[src/rtl/param_cmd_fifo.sv]
// Command FIFO for parameter_controller, programmed over the picorv32 native bus.
// Firmware writes an ID, then a VALUE; each full-word VALUE write queues one {id, value} command.
module param_cmd_fifo #(
    parameter logic [31:0] BASE_ADDR = 32'h0000_8030,
    parameter int          DEPTH     = 8,
    parameter int          AW        = 3
) (
    input  logic        clk,
    input  logic        resetn,
    input  logic        mem_valid,
    input  logic [31:0] mem_addr,
    input  logic [31:0] mem_wdata,
    input  logic [3:0]  mem_wstrb,
    output logic        mem_ready,
    output logic [31:0] mem_rdata,
    output logic        par_valid,
    output logic [7:0]  par_id,
    output logic [31:0] par_value,
    input  logic        par_ready,
    output logic        fifo_irq
);

    localparam logic [AW:0] FULL_CNT = (AW+1)'(DEPTH);

    // Handshake: the head command transfers on every rising edge where
    // par_valid && par_ready; while par_valid && !par_ready it is held stable.

    logic [39:0]   mem [DEPTH];
    logic [AW-1:0] wr_ptr, rd_ptr;
    logic [AW:0]   count;
    logic [31:0]   id_reg, last_value;
    logic          overflow, irq_en;

    logic        hit, accept, is_wr, push_req, pop, do_push, ovf_set, full, empty;
    logic [1:0]  reg_sel;
    logic [31:0] status, rdata_next;
    logic        unused_addr_bits;

    assign unused_addr_bits = &{1'b0, mem_addr[1:0]};

    assign reg_sel  = mem_addr[3:2];
    assign hit      = mem_valid && (mem_addr[31:4] == BASE_ADDR[31:4]) && (reg_sel != 2'd3);
    assign accept   = hit && !mem_ready;
    assign is_wr    = |mem_wstrb;
    assign push_req = accept && (reg_sel == 2'd1) && (mem_wstrb == 4'hF);

    assign full      = (count == FULL_CNT);
    assign empty     = (count == '0);
    assign par_valid = !empty;
    assign pop       = par_valid && par_ready;
    // A pop in the same cycle frees the head slot, so a push into a full FIFO still lands.
    assign do_push   = push_req && (!full || pop);
    assign ovf_set   = push_req && full && !pop;

    assign {par_id, par_value} = mem[rd_ptr];

    always_comb begin
        status         = '0;
        status[0]      = full;
        status[1]      = empty;
        status[2]      = overflow;
        status[3]      = irq_en;
        status[AW+8:8] = count;
    end

    always_comb begin
        rdata_next = '0;
        unique case (reg_sel)
            2'd0:    rdata_next = id_reg;
            2'd1:    rdata_next = last_value;
            2'd2:    rdata_next = status;
            default: rdata_next = '0;
        endcase
    end

    always_ff @(posedge clk or negedge resetn) begin
        if (!resetn) begin
            mem_ready <= 1'b0;
            mem_rdata <= '0;
        end else begin
            mem_ready <= accept;
            mem_rdata <= (accept && !is_wr) ? rdata_next : '0;
        end
    end

    always_ff @(posedge clk or negedge resetn) begin
        if (!resetn) begin
            id_reg     <= '0;
            last_value <= '0;
            overflow   <= 1'b0;
            irq_en     <= 1'b0;
        end else begin
            if (accept && (reg_sel == 2'd0)) begin
                for (int i = 0; i < 4; i++) begin
                    if (mem_wstrb[i]) id_reg[8*i +: 8] <= mem_wdata[8*i +: 8];
                end
            end
            if (push_req) last_value <= mem_wdata;
            if (accept && (reg_sel == 2'd2) && mem_wstrb[0]) begin
                if (mem_wdata[2]) overflow <= 1'b0;
                irq_en <= mem_wdata[3];
            end
            if (ovf_set) overflow <= 1'b1;
        end
    end

    always_ff @(posedge clk) begin
        if (do_push) mem[wr_ptr] <= {id_reg[7:0], mem_wdata};
    end

    always_ff @(posedge clk or negedge resetn) begin
        if (!resetn) begin
            wr_ptr   <= '0;
            rd_ptr   <= '0;
            count    <= '0;
            fifo_irq <= 1'b0;
        end else begin
            if (do_push) wr_ptr <= wr_ptr + AW'(1);
            if (pop)     rd_ptr <= rd_ptr + AW'(1);
            unique case ({do_push, pop})
                2'b10:   count <= count + (AW+1)'(1);
                2'b01:   count <= count - (AW+1)'(1);
                default: count <= count;
            endcase
            fifo_irq <= irq_en && empty;
        end
    end

endmodule

[config.mk]
export PLATFORM = asap7
export DESIGN_NAME = param_cmd_fifo
export DESIGN_NICKNAME = d
export VERILOG_FILES = /design/src/rtl/param_cmd_fifo.sv
export SDC_FILE = /design/constraint.sdc
export NUM_CORES = 1
export LEC_CHECK = 0
export BUFFER_PORTS_ARGS = -buffer_cell BUFx3_ASAP7_75t_R
export CORE_ASPECT_RATIO = 1.2
export CORE_MARGIN = 3
export CORE_UTILIZATION = 30
export CORNER = TC
export CTS_CLUSTER_SIZE = 24
export DETAILED_ROUTE_END_ITERATION = 10
export SKIP_CTS_REPAIR_TIMING = 1
export SYNTH_ARGS = -nofsm -noshare
export SYNTH_HDL_FRONTEND = slang
export SYNTH_SLANG_ARGS = --single-unit
[constraint.sdc]
# times in ps, capacitances in fF
create_clock -name clk -period 350 [get_ports clk]
set_input_delay 17.5 -clock clk [delete_from_list [all_inputs] [get_ports clk]]
set_output_delay 17.5 -clock clk [all_outputs]
set_load 2 [all_outputs]
==> impl_metrics.py, run 1 <==
metrics = {
    "outcome": {
        "run_status": "finished, violations left",
        "violated_checks": "negative setup slack",
    },
    "critical_path": {
        "cp_data_required_time_ps": 333,
        "path_max_fanout": 25,
        "worst-endpoint-arrival_ps": 386,
        "path_class": "flip-flop to output port",
        "r2r_slack_ps": -27,
        "critPathCaptureType": "output port",
        "worst_r2r_src": "mem_ready$_DFF_PN0_",
        "worstSetupStartpointType": "flip-flop",
        "worstRegToRegCells": 9,
        "reg_to_reg_critical_path_endpoint": "mem[5][23]$_DFFE_PP_",
    },
    "logic_synthesis": {
        "post-synth-top-area-cell": "DFFHQNx1_ASAP7_75t_R",
        "synthesis.area_um2": 295,
        "share_of_the_synthesized_area_in_the_top_cell_type": 0.316,
        "async_flop_share": 0.256,
        "synth.top_cells.by_count": "509 x NAND2x1_ASAP7_75t_R, 399 x OA21x2_ASAP7_75t_R, 320 x DFFHQNx1_ASAP7_75t_R",
        "netlist_instances": 2194,
        "avgSynthCellArea_um2": 0.135,
        "post-synth-top-count-cell": "NAND2x1_ASAP7_75t_R",
        "synth.yosys.warnings": 1,
        "yosys_most_used_dff": "DFFHQNx1_ASAP7_75t_R",
        "ys_seq_elements": 430,
        "netlist_top_cells_area": "DFFHQNx1_ASAP7_75t_R 32%, NAND2x1_ASAP7_75t_R 15%, DFFASRHQNx1_ASAP7_75t_R 14%",
        "proportion_of_synthesized_chip_area_in_sequential_cells": 0.457,
        "yosys.cell_types.count": 26,
    },
    "grt": {
        "m3_usage": 0.109,
        "vias_in_the_first_global_route": 17263,
        "first_pass_grt_wire_length_mm": 10.2,
        "global_route.peak_usage_layer": "M2",
        "overflow": 0,
        "track_usage": 0.0568,
        "largest_net_degree_at_the_start_of_global_routing": 94,
        "global_route.usage.m2": 0.137,
        "groute.layer.m4.usage": 0.0140,
    },
    "route": {
        "drtIter0Drc": 339,
        "route.antenna.remaining_nets": 0,
        "route.detailed.vias_per_inst": 7.17,
        "vias": 20791,
        "drt-wirelength-per-cell_um": 2.68,
        "drtPass1Iterations": 4,
        "drc": 0,
        "wirelength_mm": 7.77,
    },
    "timing": {
        "max_freq_mhz": 2480,
        "layout_worst_path_cycle_share": 1.15,
        "slew_violations": 0,
        "report.final.hold_viol_count": 0,
        "timing.final.ws_setup_ps": -53.4,
        "rsz_0062_raised_after_global_routing": "yes",
        "worstMarginPinSlew_ps": 266,
        "maxSlewHeadroom": 0.170,
        "report.final.setup_viol": 183,
        "skew_ps": 12.8,
        "min_period_ps": 403,
        "final.hold.worst_slack_ps": 1.67,
    },
    "run": {
        "max_cap_violations": 0,
    },
    "die": {
        "core_um2": 972,
        "ioPinCount": 147,
        "chipHeight_um": 40.4,
        "floorplan.initialDensity": 0.304,
        "die_area_um2": 1400,
        "placement_rows": 126,
        "die_width_um": 34.6,
    },
    "power": {
        "power_density_nw_per_um2": 12600,
        "p_total_uw": 4480,
        "power_leakage_uw": 0.381,
        "vdd_drop_max_uv": 6510,
    },
    "worst_hold_path": {
        "hp-class": "input pin to async pin",
    },
    "placed_design": {
        "dpl.cell_count": 2668,
        "gp_routability_congestion": 0.568,
        "number_of_port_buffers": 144,
        "dp_hpwl_mm": 4.75,
    },
    "clock_tree": {
        "clk_latency_ps": 103,
        "cts_max_path_buffers": 3,
        "cts.sink_count": 430,
        "cts_htree_levels": 1,
        "clkTransAtPathRegs_ps": 17,
        "cts-root-buf": "BUFx8_ASAP7_75t_R",
        "cts-buffers-inserted": 26,
        "cts_tree": "built",
    },
    "final_layout": {
        "final_core_util": 0.366,
        "final-seq-area_um2": 135,
        "filler_cell_count": 4467,
        "final_layout_size_suffix_gt1_frac": 0.454,
        "area_growth_syn_to_layout_pct": 20.4,
        "finalNonFillerCells": 2899,
        "finish.net_count": 2636,
        "largest_register_ff_count": 320,
        "num_antenna_cells": 0,
        "multiInputGateArea_um2": 135,
        "regMostFlops": "mem",
    },
}
## metal layers
layer / vias up / wire length [um]
M3: 1153 / 3670
M4: 160 / 797
M6: 0 / 0
M5: 0 / 242
M2: 11715 / 3060
M1: 7763 / -
M7: - / 0
## power by group
part	total, uW	internal [uW]	leakage [uW]	switching [uW]
Sequential	1390	1380	0.0880	7.36
Clock	1200	638	0.0177	560
Combinational	1900	987	0.276	911
Total	4480	3000	0.381	1480
## worst max-delay path by stage
stage | from | to | slack [ps] | depth (start not counted)
floorplan | count[1]$_DFFE_PN0P_ | mem[4][34]$_DFFE_PP_ | -8 | 9
global placement | mem_addr[30] | mem[5][9]$_DFFE_PP_ | -17 | 9
detailed placement | mem_addr[30] | mem[5][11]$_DFFE_PP_ | -14 | 9
CTS | rd_ptr[1]$_DFFE_PN0P_ | par_value[1] | -87 | 7
global route | rd_ptr[1]$_DFFE_PN0P_ | par_value[9] | -64 | 8
finish | rd_ptr[1]$_DFFE_PN0P_ | par_value[19] | -53 | 8
## through the flow
stage	setup TNS [ps]	setup WS, ps	area, um^2
finish	-2868	-53.4	356
global route	-5019	-64.0	356
CTS	-2991	-86.8	328
detailed placement	-625	-13.7	316
global placement	-985	-17.3	316
floorplan	-281	-8.28	300
## placed cells by master (no fill, tap or decap), types with 2 or more instances in the layout
cell type,count
AND2x2_ASAP7_75t_R,41
AND3x1_ASAP7_75t_R,7
AO21x1_ASAP7_75t_R,77
AOI21x1_ASAP7_75t_R,2
BUFx10_ASAP7_75t_R,2
BUFx12f_ASAP7_75t_R,42
BUFx16f_ASAP7_75t_R,29
BUFx2_ASAP7_75t_R,121
BUFx24_ASAP7_75t_R,6
BUFx3_ASAP7_75t_R,170
BUFx4_ASAP7_75t_R,8
BUFx4f_ASAP7_75t_R,8
BUFx6f_ASAP7_75t_R,72
BUFx8_ASAP7_75t_R,5
DFFASRHQNx1_ASAP7_75t_R,110
DFFHQNx1_ASAP7_75t_R,320
INVx1_ASAP7_75t_R,205
INVx3_ASAP7_75t_R,8
NAND2x1_ASAP7_75t_R,459
NAND2x2_ASAP7_75t_R,50
NOR2x1_ASAP7_75t_R,6
OA211x2_ASAP7_75t_R,148
OA21x2_ASAP7_75t_R,399
OAI21x1_ASAP7_75t_R,42
OAI22x1_ASAP7_75t_R,5
OR2x2_ASAP7_75t_R,42
OR3x1_ASAP7_75t_R,42
OR4x1_ASAP7_75t_R,14
OR5x1_ASAP7_75t_R,9
TIEHIx1_ASAP7_75t_R,110
XNOR2x2_ASAP7_75t_R,8
## logic make-up (layout without fill, tap and decap cells)
| logic type | after synthesis | count (layout) | share of synthesized area |
|---|---|---|---|
| buf+inv | 402 | 682 | 0.0956 |
| other cells | 1 | 110 | 0.000148 |
| compound gates | 673 | 673 | 0.239 |
| simple gates | 679 | 679 | 0.203 |
| flops | 430 | 430 | 0.457 |
| xor+xnor | 8 | 8 | 0.00434 |
| fa+ha+maj | 1 | 1 | 0.000691 |
## final cells by class
cell class / instances / share of cell area
Tie cell: 110 / 0.0135
Sequential cell: 430 / 0.380
Multi-Input combinational cell: 1361 / 0.381
Inverter: 207 / 0.0263
Timing Repair Buffer: 427 / 0.141
Clock buffer: 36 / 0.0285
Tap cell: 316 / 0.0259
Clock inverter: 12 / 0.00504
## critical path, stage by stage (launching register included)
cell,delay [ps]
DFFASRHQNx1_ASAP7_75t_R,66
BUFx3_ASAP7_75t_R,27
BUFx24_ASAP7_75t_R,28
BUFx12f_ASAP7_75t_R,31
NAND2x1_ASAP7_75t_R,9
OA211x2_ASAP7_75t_R,35
AO21x1_ASAP7_75t_R,23
OA21x2_ASAP7_75t_R,25
BUFx3_ASAP7_75t_R,21
No activity file was read; power rests on OpenSTA's default activity.
==> run 2: changes to the inputs <==
--- a/config.mk
+++ b/config.mk
@@ -8,8 +8,9 @@
 export BUFFER_PORTS_ARGS = -buffer_cell BUFx3_ASAP7_75t_R
 export CORE_ASPECT_RATIO = 1.2
 export CORE_MARGIN = 3
-export CORE_UTILIZATION = 30
+export CORE_UTILIZATION = 29
 export CORNER = TC
+export CTS_BUF_LIST = BUFx4_ASAP7_75t_R
 export CTS_CLUSTER_SIZE = 24
 export DETAILED_ROUTE_END_ITERATION = 10
 export SKIP_CTS_REPAIR_TIMING = 1
==> run 2 against run 1 <==
Against the previous run: the run still ends with negative setup slack unresolved; critical path depth fell by 3; via count grew 2.4%; total power about the same; clock power about the same; worst setup slack got worse by 6.2 ps.
==> impl_metrics.py, run 2 (synthesis gave the netlist of run 1 again) <==
metrics = {
    "final_layout": {
        "num_antenna_cells": 0,
        "largest_register_ff_count": 320,
        "finish.net_count": 2741,
        "final-seq-area_um2": 135,
        "regMostFlops": "mem",
        "filler_cell_count": 4668,
        "multiInputGateArea_um2": 133,
        "most-common-layout-cells": "491 x NAND2x1_ASAP7_75t_R, 399 x OA21x2_ASAP7_75t_R, 320 x DFFHQNx1_ASAP7_75t_R",
        "mostFrequentLayoutCell": "NAND2x1_ASAP7_75t_R",
        "final_layout_size_suffix_gt1_frac": 0.470,
        "area_growth_syn_to_layout_pct": 21.0,
    },
    "die": {
        "die_area_um2": 1440,
        "placement_rows": 128,
        "die_width_um": 35.1,
        "core_um2": 1010,
        "ioPinCount": 147,
        "floorplan.initialDensity": 0.294,
        "chipHeight_um": 41.0,
    },
    "route": {
        "drtIter0Drc": 316,
        "route.detailed.vias_per_inst": 6.98,
        "drc": 0,
        "drt-wirelength-per-cell_um": 2.53,
        "m3_wirelength_mm": 3.63,
        "route.antenna.remaining_nets": 0,
        "drtPass1Iterations": 4,
        "vias": 21292,
        "wl_m4_um": 760,
        "routedLengthm2_mm": 3.00,
        "wirelength_mm": 7.70,
    },
    "placed_design": {
        "gp_routability_congestion": 0.560,
        "dp_hpwl_mm": 4.78,
        "number_of_port_buffers": 144,
    },
    "timing": {
        "layout_worst_path_cycle_share": 1.17,
        "min_period_ps": 410,
        "report.final.hold_viol_count": 0,
        "max_freq_mhz": 2440,
        "timing.final.ws_setup_ps": -59.7,
        "report.final.setup_viol": 69,
        "skew_ps": 8.21,
        "worstMarginPinSlew_ps": 206,
        "maxSlewHeadroom": 0.356,
        "slew_violations": 0,
        "final.hold.worst_slack_ps": 12.0,
        "rsz_0062_raised_after_global_routing": "yes",
    },
    "clock_tree": {
        "cts_max_path_buffers": 3,
        "cts-buffers-inserted": 79,
        "cts-root-buf": "BUFx4_ASAP7_75t_R",
        "clk_latency_ps": 108,
        "cts_htree_levels": 3,
        "cts_tree": "built",
        "clkTransAtPathRegs_ps": 19,
        "cts.sink_count": 430,
    },
    "critical_path": {
        "critPathCaptureType": "output port",
        "worstSetupStartpointType": "flip-flop",
        "path_max_fanout": 43,
        "cp_data_required_time_ps": 333,
        "worst-endpoint-arrival_ps": 392,
        "r2r_slack_ps": -11,
        "path_class": "flip-flop to output port",
    },
    "power": {
        "switch_share": 0.327,
        "vdd_drop_max_uv": 4750,
        "intPower_uw": 3010,
        "power.combinational.fraction": 0.423,
        "relative_contribution_of_sequential_cells_to_total_power": 0.309,
        "p_total_uw": 4480,
        "power_density_nw_per_um2": 12500,
        "p_switching_uw": 1470,
        "power_leakage_uw": 0.373,
        "p_clk_frac": 0.267,
    },
    "grt": {
        "vias_in_the_first_global_route": 18469,
        "overflow": 0,
        "largest_net_degree_at_the_start_of_global_routing": 96,
        "track_usage": 0.0572,
        "first_pass_grt_wire_length_mm": 10.5,
    },
    "run": {
        "max_cap_violations": 0,
    },
    "outcome": {
        "violated_checks": "negative setup slack",
        "run_status": "finished, violations left",
    },
    "worst_hold_path": {
        "hp-class": "input pin to flip-flop",
    },
}
==> run 2: power groups by stage <==
stage | clock network (uW) | registers [uW] | logic [uW]
3_5_place_dp | 0 | 1430 | 1590
5_1_grt | 1260 | 1390 | 1970
2_1_floorplan | 0 | 1430 | 1170
4_1_cts | 1210 | 1390 | 1590
3_3_place_gp | 0 | 1430 | 1590
6_report | 1200 | 1390 | 1900
==> run 2: stage by stage <==
step                      setup WS, ps  std cells  TNS [ps]  instance area [um^2]   util
after floorplan                  -8.28       2303      -281                   300      -
after global placement           -9.83       2692      -699                   318  0.316
final                            -59.7       3049     -2168                   357  0.355
after CTS                        -89.8       2833     -2940                   331  0.329
after detailed placement         -7.81       2692      -419                   318  0.316
after global routing             -75.7       3049     -3437                   357  0.355
==> run 2: worst paths after layout <==
kind                                             from                      end  cells after the start
worst max-delay path            rd_ptr[0]$_DFFE_PN0P_            par_value[24]                      5
worst max register to register    mem_ready$_DFF_PN0_   id_reg[23]$_DFFE_PN0P_                     10
worst min-delay path                      mem_addr[2]  mem_rdata[10]$_DFF_PN0_                      6
min in group asynchronous                      resetn   mem_rdata[7]$_DFF_PN0_                      7
worst min register to register   mem[6][34]$_DFFE_PP_     mem[6][34]$_DFFE_PP_                      2
max in group asynchronous                      resetn   id_reg[30]$_DFFE_PN0P_                      8
==> run 2: cell type report <==
cell class | instances | share of cell area
Timing Repair Buffer | 479 | 0.145
Multi-Input combinational cell | 1361 | 0.373
Tie cell | 110 | 0.0135
Sequential cell | 430 | 0.378
Clock inverter | 17 | 0.00331
Inverter | 207 | 0.0255
Clock buffer | 124 | 0.0354
Tap cell | 321 | 0.0262
==> run 2: metal layers <==
layer  vias up  track usage  part of all wire
M5           2       0.0224             0.040
M1        8013            -                 -
M3        1200        0.110              0.47
M2       11842        0.131              0.39
M4         235       0.0165             0.099
M6           0            0                 0
M7           -            0                 0
==> run 2: worst max-delay path, stage by stage (launching register included) <==
cell and delay (ps):
DFFASRHQNx1_ASAP7_75t_R 82, BUFx24_ASAP7_75t_R 42, OA211x2_ASAP7_75t_R 63, OR3x1_ASAP7_75t_R 30, OA21x2_ASAP7_75t_R 20, BUFx6f_ASAP7_75t_R 18
